## config.mk

```make
export PLATFORM = asap7
export DESIGN_NAME = packed_delay_line
export DESIGN_NICKNAME = d
export VERILOG_FILES = /design/src/rtl/packed_delay_line.sv
export SDC_FILE = /design/constraint.sdc
export NUM_CORES = 1
export LEC_CHECK = 0
export BUFFER_PORTS_ARGS = -buffer_cell BUFx2_ASAP7_75t_R
export CORE_ASPECT_RATIO = 1.25
export CORE_MARGIN = 0.5
export CORE_UTILIZATION = 60
export CORNER = TC
export DETAILED_ROUTE_END_ITERATION = 8
export PLACE_DENSITY = 0.8
export SETUP_SLACK_MARGIN = 5.0
export SLEW_MARGIN = 15
export SYNTH_ARGS = -nofsm -noshare
export SYNTH_HDL_FRONTEND = slang
export SYNTH_SLANG_ARGS = --single-unit
```

## constraint.sdc

```tcl
# times in ps, capacitances in fF
create_clock -name clk -period 840 [get_ports clk]
set_clock_uncertainty 5 [all_clocks]
set_input_delay 42 -clock clk [delete_from_list [all_inputs] [get_ports clk]]
set_output_delay 42 -clock clk [all_outputs]
set_load 0.5 [all_outputs]
```

## src/rtl/packed_delay_line.sv

```systemverilog
// Clock-counted delay line for packed {x,y,z} records: a ring buffer with per-entry
// valid bits, a programmable delay of 1..MAX_DELAY advancing edges, stall and flush-on-reload.
module packed_delay_line #(
  parameter int FIELD_W     = 1,
  parameter int CHANNELS    = 1,
  parameter int MAX_DELAY   = 16,
  parameter int RESET_DELAY = 1
) (
  input  logic                                clk,
  input  logic                                rst,
  input  logic                                en,
  input  logic                                in_valid,
  input  logic [3*FIELD_W*CHANNELS-1:0]       in_data,
  input  logic                                delay_load,
  input  logic [$clog2(MAX_DELAY+1)-1:0]      delay_cfg,
  output logic                                out_valid,
  output logic [3*FIELD_W*CHANNELS-1:0]       out_data,
  output logic [$clog2(MAX_DELAY+1)-1:0]      cur_delay,
  output logic                                cfg_err
);

  localparam int DW = 3 * FIELD_W * CHANNELS;
  localparam int CW = $clog2(MAX_DELAY + 1);
  localparam int PW = $clog2(MAX_DELAY);
  localparam logic [CW-1:0] MAX_D     = CW'(MAX_DELAY);
  localparam logic [PW-1:0] LAST_SLOT = PW'(MAX_DELAY - 1);

  logic [MAX_DELAY-1:0] r_ring_valid;
  logic [DW-1:0]        r_ring_data [MAX_DELAY];
  logic [PW-1:0]        r_wptr;
  logic [CW-1:0]        r_cur_delay;
  logic                 r_cfg_err;
  logic                 r_out_valid;
  logic [DW-1:0]        r_out_data;

  logic [CW:0]   w_rd_sum;
  logic [CW:0]   w_rd_wrap;
  logic [PW-1:0] w_rd_idx;
  logic [PW-1:0] w_wptr_nxt;
  logic [CW-1:0] w_cfg_sat;
  logic          w_cfg_bad;
  logic [DW-1:0] w_wr_data;

  // Read slot = wptr - cur_delay (mod MAX_DELAY). At cur_delay == MAX_DELAY this is the
  // slot being overwritten this edge; non-blocking semantics hand us its old contents.
  always_comb begin
    w_rd_sum   = (CW+1)'(r_wptr) + (CW+1)'(MAX_DELAY) - {1'b0, r_cur_delay};
    w_rd_wrap  = (w_rd_sum >= (CW+1)'(MAX_DELAY)) ? (w_rd_sum - (CW+1)'(MAX_DELAY)) : w_rd_sum;
    w_rd_idx   = PW'(w_rd_wrap);
    w_wptr_nxt = (r_wptr == LAST_SLOT) ? '0 : (r_wptr + PW'(1));
    w_wr_data  = in_valid ? in_data : '0;
    w_cfg_bad  = (delay_cfg == '0) || (delay_cfg > MAX_D);
    if (delay_cfg == '0)
      w_cfg_sat = CW'(1);
    else if (delay_cfg > MAX_D)
      w_cfg_sat = MAX_D;
    else
      w_cfg_sat = delay_cfg;
  end

  // Data payload needs no reset: it is only ever observed through its valid bit.
  always_ff @(posedge clk) begin
    if (!rst && en)
      r_ring_data[r_wptr] <= w_wr_data;
  end

  // No back-pressure: every advancing edge accepts one record; a reload flushes in-flight ones.
  always_ff @(posedge clk) begin
    if (rst) begin
      r_ring_valid <= '0;
      r_wptr       <= '0;
      r_out_valid  <= 1'b0;
      r_out_data   <= '0;
      r_cur_delay  <= CW'(RESET_DELAY);
      r_cfg_err    <= 1'b0;
    end else if (delay_load) begin
      r_cur_delay  <= w_cfg_sat;
      r_cfg_err    <= w_cfg_bad;
      r_ring_valid <= '0;
      r_out_valid  <= 1'b0;
      r_out_data   <= '0;
      if (en) begin
        r_ring_valid[r_wptr] <= in_valid;
        r_wptr               <= w_wptr_nxt;
      end
    end else if (en) begin
      r_ring_valid[r_wptr] <= in_valid;
      r_wptr               <= w_wptr_nxt;
      r_out_valid          <= r_ring_valid[w_rd_idx];
      r_out_data           <= r_ring_valid[w_rd_idx] ? r_ring_data[w_rd_idx] : '0;
    end
  end

  assign out_valid = r_out_valid;
  assign out_data  = r_out_data;
  assign cur_delay = r_cur_delay;
  assign cfg_err   = r_cfg_err;

endmodule

```

==> flow_summary.json, run 1 <==
{
  "critPathBufInv": 2,
  "cts_sinks": 78,
  "routedWlPerCell_um": 1.947,
  "die-area_um2": 119.1,
  "pre_cts_slack_ps": 402.0,
  "ys.flop_type": "DFFHQNx1",
  "worst_ep_arrival_time_ps": 508,
  "cts_hold_buf": 0,
  "final_cell_mix": "78 x DFFHQNx1, 56 x NAND2x1, 46 x INVx1, 45 x AO21x1, 41 x OA211x2",
  "fmax_mhz": 2220,
  "p_switching_uw": 83.39,
  "holdCritStartpoint": "delay_cfg[4]",
  "timing.final.ws_setup_ps": 389.5,
  "synth_area_um2": 58.90,
  "crit_fanout": 24,
  "synth_top_area_share_pct": 38.61,
  "initial_core_util_pct": 61.96,
  "cpMostUsedCell": "OA21x2",
  "cts_buffers": 9,
  "grt_pass1_vias": 3836,
  "cts_buffer_depth": 2,
  "ys_top_cells_by_area": "DFFHQNx1 39%, NAND2x1 8.3%, OA211x2 8.1%",
  "internal_power_uw": 213.3,
  "fin_crit_sh_pct": 53.64,
  "hold_ws_ps": 3.169,
  "post-dp-hpwl_um": 780.4,
  "cp-startpoint": "r_wptr[0]$_SDFFE_PP0P_",
  "vias": 4082,
  "hold_violations": 0,
  "async_flop_share_pct": 0,
  "drcViolationCount": 0,
  "synth_cell_type_count": 29,
  "outcome": "finished, final reports clean",
  "dpl_cell_area_um2": 60.62,
  "yosys_warnings": 1,
  "slew_violations": 0,
  "die_w_um": 9.862,
  "peakVddDrop_mv": 1.879,
  "slowest_stage": "DFFHQNx1",
  "ys_ff_latch": 78,
  "ctsResizeCount": 0,
  "h-tree-depth": 3,
  "critPathRequiredTime_ps": 897,
  "row_count": 40,
  "ant_nets": 0,
  "fin_tns_setup_ps": 0,
  "boundaryPins": 23,
  "portBuffers": 22,
  "layout_commonest_cell": "DFFHQNx1",
  "drt-total-wl_mm": 1.098,
  "clk_latency_ps": 65,
  "r2r_start": "r_wptr[0]$_SDFFE_PP0P_",
  "drtIter0Drc": 102,
  "synthCells": 474,
  "viasPerCell": 7.238,
  "place.gp.congestion": 0.5917,
  "critPathKind": "reg -> reg",
  "grt_pass1_wl_mm": 1.782,
  "fp.coreArea_um2": 95.06,
  "fin_nets": 493,
  "power_uw": 296.7,
  "power_frac_seq_pct": 44.7,
  "cts_root_buffer": "BUFx4",
  "cts_tree": "built",
  "post-route-util_pct": 66.26,
  "cts_setup_buffers": 0,
  "worst_pin_slew_ps": 195.9,
  "combPwrFrac_pct": 24.3,
  "grt-ovfl-total": 0,
  "grt_use_total_pct": 11.79,
  "path_clk_slew_ps": 25,
  "rsz0062_at_grt": "no",
  "slew_headroom_pct": 38.77,
  "swShare_pct": 28.11,
  "setup_violations": 0,
  "finalInstanceArea_um2": 62.99,
  "p_leak_nw": 54.30,
  "ys_seq_area_share_pct": 38.61,
  "p_clk_share_pct": 31.0,
  "worstSetupEndpointType": "flip-flop",
  "grt_max_degree": 47,
  "worstHoldPathType": "in -> reg",
  "synth_top_area_cell": "DFFHQNx1",
  "first_pass_iters": 4,
  "area_growth_pct": 6.931,
  "setup.worst_path.start_class": "flip-flop",
  "maxCapViolCount": 0,
  "path_delay_family": "compound AO/OA/AOI/OAI gates",
  "crit_path_max_incr_delay_ps": 89,
  "dieHeight_um": 12.08,
  "finalNonFillerCells": 564,
  "post-route-min-period_ps": 450.5,
  "cp_cell_sequence": "AND2x2, FAx1, BUFx3, INVx1, OA211x2, OR3x1, AO32x1, OA21x2, OA21x2",
  "diodes": 0,
  "power_density_nw_per_um2": 4711,
  "syn-num-nets": 488,
  "dpl.cell_count": 548,
  "drive_above_1_share_pct": 33.47,
  "syn_area_per_cell_um2": 0.1243
}
path summary, 6_finish.rpt:
| check | cells after the start | end | slack, ps |
|---|---|---|---|
| worst max-delay path | 9 | out_data[2]$_SDFFE_PP0P_ | 389 |
| worst min-delay path | 3 | cur_delay[4]$_SDFFE_PP0P_ | 3 |
| worst max register to register | 9 | out_data[2]$_SDFFE_PP0P_ | 389 |
| worst min register to register | 1 | cur_delay[4]$_SDFFE_PP0P_ | 57 |
power by group through the flow:
stage | registers (mW) | clock network, mW | logic (mW)
after floorplan | 0.135 | 0 | 0.0662
after detailed placement | 0.137 | 0 | 0.0712
after CTS | 0.133 | 0.0924 | 0.0714
after global routing | 0.133 | 0.0960 | 0.0746
after global placement | 0.137 | 0 | 0.0702
final | 0.133 | 0.0921 | 0.0720
area by class of cell:
cell class                      count  area [um2]
Fill cell                         511       32.08
Multi-Input combinational cell    321       31.84
Sequential cell                    78       22.74
Tap cell                           80       2.333
Inverter                           46       2.012
Clock buffer                       12       1.997
Timing Repair Buffer               23       1.691
Clock inverter                      4      0.3645
layer usage:
layer | global-route usage (%) | wire, um
M7 | 0 | 0
M6 | 0 | 0
M3 | 25.59 | 599
M5 | 3.677 | 22
M2 | 25.91 | 397
M4 | 1.969 | 79
synth_stat cells, types with 2 or more instances:
cell type / count
DFFHQNx1: 78
NAND2x1: 56
INVx1: 46
AO21x1: 45
OA211x2: 41
NOR2x1: 40
OA21x2: 39
OR3x1: 29
AND2x2: 27
BUFx2: 26
AND3x1: 11
XNOR2x2: 6
AOI211x1: 4
OR2x2: 4
AO22x1: 3
AOI21x1: 3
BUFx6f: 2
OR4x1: 2
XOR2x2: 2
logic make-up after synthesis:
family,Yosys count,share of synthesized area [%]
AOI/OAI and AO/OA,141,25.84
buffers and inverters,75,7.327
DFF,78,38.61
and+or+nand+nor,171,25.69
adders and majority gates,1,0.3465
xor gates and xnor gates,8,2.178
registers in the layout, summed over array words and instances, names as in the netlist:
| register | count |
|---|---|
| out_valid | 1 |
| cfg_err | 1 |
| r_wptr | 4 |
| cur_delay | 5 |
| r_ring_valid | 16 |
| r_ring_data | 48 |
| out_data | 3 |
worst min-delay path: stages:
cell      delay (ps)
BUFx2             17
NOR2x1            16
AOI211x1          12
(Power assumes the default switching activity.)
==> run 2: changes to the inputs <==
==> constraint.sdc (replaced) <==
# times in ps, capacitances in fF
create_clock -name clk -period 430 [get_ports clk]
set_clock_uncertainty 5 [all_clocks]
set_input_delay 21.5 -clock clk [delete_from_list [all_inputs] [get_ports clk]]
set_output_delay 21.5 -clock clk [all_outputs]
set_load 0.5 [all_outputs]
==> run 2 against run 1 <==
Highest routed layer unchanged. First-iteration DRC count shrank 18%. Non-clock buffer count grew 14. Worst setup slack got worse by 370 ps.
==> flow_summary.json, run 2 (synthesis gave the netlist of run 1 again) <==
{
  "cts_buffers": 9,
  "clk_latency_ps": 64,
  "cts_hold_buf": 8,
  "largest_reg_flops": 48,
  "power_uw": 544.1,
  "critPathRequiredTime_ps": 476,
  "dpl_cell_area_um2": 61.32,
  "combPwrFrac_pct": 27.1,
  "fin_crit_sh_pct": 95.06,
  "drt-total-wl_mm": 1.133,
  "fin_tns_setup_ps": 0,
  "grt_use_total_pct": 12.11,
  "slew_headroom_pct": 62.01,
  "grt_pass1_vias": 3828,
  "fmax_mhz": 2447,
  "ctsResizeCount": 0,
  "slew_violations": 0,
  "slowest_stage": "DFFHQNx1",
  "nFillCells": 515,
  "setup.worst_path.start_class": "flip-flop",
  "grt_pass1_wl_mm": 1.822,
  "power_density_nw_per_um2": 8566,
  "layout_commonest_cell": "DFFHQNx1",
  "worstSetupEndpointType": "flip-flop",
  "internal_power_uw": 392.2,
  "portBuffers": 22,
  "routedWlPerCell_um": 1.970,
  "fp.coreArea_um2": 95.06,
  "final_cell_mix": "78 x DFFHQNx1, 56 x NAND2x1, 46 x INVx1, 45 x AO21x1, 41 x OA211x2",
  "diodes": 0,
  "maxCapViolCount": 0,
  "worstHoldPathType": "in -> reg",
  "dieHeight_um": 12.08,
  "cts_tree": "built",
  "critPathKind": "reg -> reg",
  "cts_setup_buffers": 0,
  "cts_sinks": 78,
  "grt-ovfl-total": 0,
  "crit_path_max_incr_delay_ps": 68,
  "worst_ep_arrival_time_ps": 455,
  "power_frac_seq_pct": 47.5,
  "worst_pin_slew_ps": 121.6,
  "crit_fanout": 24,
  "die_w_um": 9.862,
  "cts_buffer_depth": 2,
  "post-route-min-period_ps": 408.7,
  "post-dp-hpwl_um": 799.7,
  "p_switching_uw": 151.9,
  "h-tree-depth": 3,
  "row_count": 40,
  "dpl.cell_count": 554,
  "rsz0062_at_grt": "no",
  "grt_max_degree": 25,
  "p_leak_nw": 54.83,
  "outcome": "finished, final reports clean",
  "first_pass_iters": 4,
  "p_clk_share_pct": 25.4,
  "finalNonFillerCells": 575,
  "drive_above_1_share_pct": 34.95,
  "peakVddDrop_mv": 2.550,
  "die-area_um2": 119.1,
  "path_clk_slew_ps": 23,
  "hold_violations": 0,
  "drtIter0Drc": 84,
  "initial_core_util_pct": 61.96,
  "top_register": "r_ring_data",
  "pre_cts_slack_ps": 27.43,
  "finalInstanceArea_um2": 63.51,
  "ant_nets": 0,
  "swShare_pct": 27.91,
  "cts_root_buffer": "BUFx4",
  "drcViolationCount": 0,
  "viasPerCell": 7.031,
  "area_growth_pct": 7.822,
  "vias": 4043,
  "setup_violations": 0,
  "boundaryPins": 23,
  "timing.final.ws_setup_ps": 21.26,
  "fin_nets": 507,
  "cp_cell_sequence": "INVx1, AND2x2, FAx1, BUFx6f, INVx1, BUFx3, OR3x1, OA211x2, AOI211x1, OA21x2, OA21x2",
  "place.gp.congestion": 0.5909
}
-- run 2: area by class of cell --
cell class / count / area (um2) / share of cell area [%]
multi-input combinational: 321 / 31.84 / 50.14
sequential: 78 / 22.74 / 35.81
timing repair buffer: 37 / 2.974 / 4.683
tap: 80 / 2.333 / 3.673
inverter: 46 / 2.012 / 3.168
clock buffer: 13 / 1.604 / 2.525
-- run 2: worst max-delay path, delay by kind of cell (launching register included) --
family          cells  cell delay (ps)
compound gates      4               97
fa+ha+maj           1               47
buf+inv             4              119
flops               1               68
simple gates        2               55
-- run 2: metrics by stage --
stage	hold WS [ps]	utilization, %
floorplan	29.03	-
global placement	52.59	64.51
detailed placement	53.14	64.51
CTS	5.139	66.81
global route	3.991	66.81
finish	6.086	66.81
-- run 2: per-layer routing --
layer  wire (um)  GRT usage, %  part of all wire (%)
M2           424         26.61                    37
M3           609         26.28                    54
M4            75         2.139                   6.6
M5            24         3.642                   2.1
M6             0             0                     0
M7             0             0                     0
-- run 2: final timing paths --
check / slack (ps) / startpoint / cells after the start / endpoint
max: 21 / cur_delay[0]$_SDFFE_PP1P_ / 11 / out_data[2]$_SDFFE_PP0P_
min: 6 / delay_cfg[2] / 4 / cur_delay[2]$_SDFFE_PP0P_
max reg2reg: 21 / cur_delay[0]$_SDFFE_PP1P_ / 11 / out_data[2]$_SDFFE_PP0P_
min reg2reg: 61 / r_ring_data[6][0]$_DFFE_PP_ / 2 / r_ring_data[6][0]$_DFFE_PP_
-- run 2: power by group through the flow --
stage / Sequential (mW) / Combinational (mW) / Clock [mW]
after global placement: 0.267 / 0.143 / 0
after floorplan: 0.265 / 0.129 / 0
after detailed placement: 0.267 / 0.145 / 0
after global routing: 0.260 / 0.153 / 0.145
final: 0.259 / 0.147 / 0.138
after CTS: 0.259 / 0.147 / 0.138
==> run 3: changes to the inputs <==
--- a/config.mk
+++ b/config.mk
@@ -10,6 +10,7 @@
 export CORE_MARGIN = 0.5
 export CORE_UTILIZATION = 60
 export CORNER = TC
+export CTS_BUF_LIST = BUFx2_ASAP7_75t_R
 export DETAILED_ROUTE_END_ITERATION = 8
 export PLACE_DENSITY = 0.8
 export SETUP_SLACK_MARGIN = 5.0
==> run 3 against run 2 <==
Worst hold slack better by 6.2 ps. Die area unchanged. Fmax grew 2.2%. First-iteration DRC count increased by 11%. Largest cell class unchanged. Largest power group unchanged. Cell count increased by 1.2%. Wire length increased by 0.71%. Critical path depth fell by 1. Sequential power about the same.
==> flow_summary.json, run 3 (synthesis gave the netlist of run 1 again) <==
{
  "outcome": "finished, final reports clean",
  "hold_violations": 0,
  "seqCellArea_um2": 22.74,
  "critPathRequiredTime_ps": 479,
  "path_clk_slew_ps": 36,
  "clk_latency_ps": 67,
  "boundaryPins": 23,
  "post-dp-hpwl_um": 799.7,
  "hold_depth": 3,
  "final_cell_mix": "78 x DFFHQNx1, 56 x NAND2x1, 46 x INVx1, 46 x BUFx2, 45 x AO21x1",
  "slowest_stage": "DFFHQNx1",
  "power_density_nw_per_um2": 7916,
  "worstSetupEndpointType": "flip-flop",
  "fin_crit_sh_pct": 93.05,
  "crit_fanout": 24,
  "grt_max_degree": 25,
  "p_leak_nw": 54.13,
  "worst_pin_slew_ps": 119.0,
  "crit_path_max_incr_delay_ps": 79,
  "critPathKind": "reg -> reg",
  "top_register": "r_ring_data",
  "fin_tns_setup_ps": 0,
  "place.gp.congestion": 0.5909,
  "maxCapViolCount": 0,
  "cpMostUsedCell": "OA21x2",
  "vias": 4081,
  "grt_pass1_wl_mm": 1.832,
  "h-tree-depth": 3,
  "cp_cell_sequence": "AND2x2, FAx1, BUFx6f, INVx1, BUFx3, OR3x1, OA211x2, AOI211x1, OA21x2, OA21x2",
  "drt-total-wl_mm": 1.141,
  "m2_length_um": 433,
  "fp.coreArea_um2": 95.06,
  "cts_tree": "built",
  "viasPerCell": 7.012,
  "die-area_um2": 119.1,
  "portBuffers": 22,
  "setup.worst_path.start_class": "flip-flop",
  "first_pass_iters": 3,
  "multi_input_area_um2": 31.84,
  "die_w_um": 9.862,
  "slew_headroom_pct": 62.83,
  "drive_above_1_share_pct": 35.86,
  "area_growth_pct": 7.525,
  "nFillCells": 512,
  "grt_pass1_vias": 3790,
  "grt-ovfl-total": 0,
  "cts_buffer_depth": 2,
  "routedWlPerCell_um": 1.960,
  "worstHoldPathType": "in -> reg",
  "setup_violations": 0,
  "peakVddDrop_mv": 2.407,
  "ctsResizeCount": 0,
  "grt_use_total_pct": 12.21,
  "ant_nets": 0,
  "r2r_slack_ps": 30,
  "post-route-min-period_ps": 400.1,
  "initial_core_util_pct": 61.96,
  "layout_commonest_cell": "DFFHQNx1",
  "fin_nets": 514,
  "rsz0062_at_grt": "no",
  "route.m3.wl_um": 608,
  "fmax_mhz": 2499,
  "drcViolationCount": 0,
  "drtIter0Drc": 93,
  "dieHeight_um": 12.08,
  "wl_m4_um": 81,
  "slew_violations": 0,
  "hold_ws_ps": 12.27,
  "cts_sinks": 78,
  "rr_worst_depth": 10,
  "cts_buffers": 9,
  "row_count": 40,
  "worst_ep_arrival_time_ps": 449,
  "largest_reg_flops": 48,
  "cts_root_buffer": "BUFx2",
  "diodes": 0
}
==> run 3: timing repair <==
item,4_1_cts,5_1_grt
setup buffers,0,1
hold buffers,12,2
hold endpoints to repair,5,5
setup endpoints to repair,0,3
==> run 3: critical path: cells and delay by family (launching register included) <==
family | cells | cell delay, ps
buffers and inverters | 3 | 92
adders and majority gates | 1 | 47
DFF | 1 | 79
AOI/OAI and AO/OA | 4 | 97
and+or+nand+nor | 2 | 61
==> run 3: power breakdown <==
group	switching, mW	leakage (nW)	internal, mW
logic	0.0685	36.0	0.0805
registers	0.0149	17.3	0.243
clock network	0.0695	0.836	0.0251
total	0.153	54.1	0.348
==> run 3: layer usage <==
| metal | GRT usage [%] | vias to the layer above | part of all wire, % |
|---|---|---|---|
| M6 | 0 | 0 | 0 |
| M5 | 2.497 | 0 | 1.5 |
| M2 | 27.10 | 2224 | 38 |
| M4 | 3.565 | 21 | 7.1 |
| M7 | 0 | - | 0 |
| M1 | - | 1644 | - |
| M3 | 26.08 | 192 | 53 |
==> run 3: stage by stage <==
step | utilization [%] | std cells | area (um2) | setup slack, ps | power (mW)
global placement | 64.51 | 554 | 61.32 | 37.15 | 0.4102
floorplan | - | 474 | 58.90 | 9.839 | 0.3939
global route | 66.63 | 582 | 63.34 | 16.57 | 0.5154
CTS | 66.38 | 579 | 63.10 | 23.76 | 0.4995
finish | 66.63 | 582 | 63.34 | 29.87 | 0.5014
detailed placement | 64.51 | 554 | 61.32 | 27.43 | 0.4120
==> run 3: path summary, 6_finish.rpt <==
| kind | from | to |
|---|---|---|
| worst min register to register | r_ring_data[12][0]$_DFFE_PP_ | r_ring_data[12][0]$_DFFE_PP_ |
| worst min-delay path | in_data[2] | r_ring_data[13][2]$_DFFE_PP_ |
| worst max-delay path | r_wptr[0]$_SDFFE_PP0P_ | out_data[2]$_SDFFE_PP0P_ |
| worst max register to register | r_wptr[0]$_SDFFE_PP0P_ | out_data[2]$_SDFFE_PP0P_ |
==> run 3: area by class of cell <==
type                            count  share of cell area (%)
Inverter                           46                   3.177
Clock inverter                      3                  0.2762
Clock buffer                       10                   1.151
Timing Repair Buffer               44                   5.525
Tap cell                           80                   3.683
Multi-Input combinational cell    321                   50.28
Sequential cell                    78                   35.91
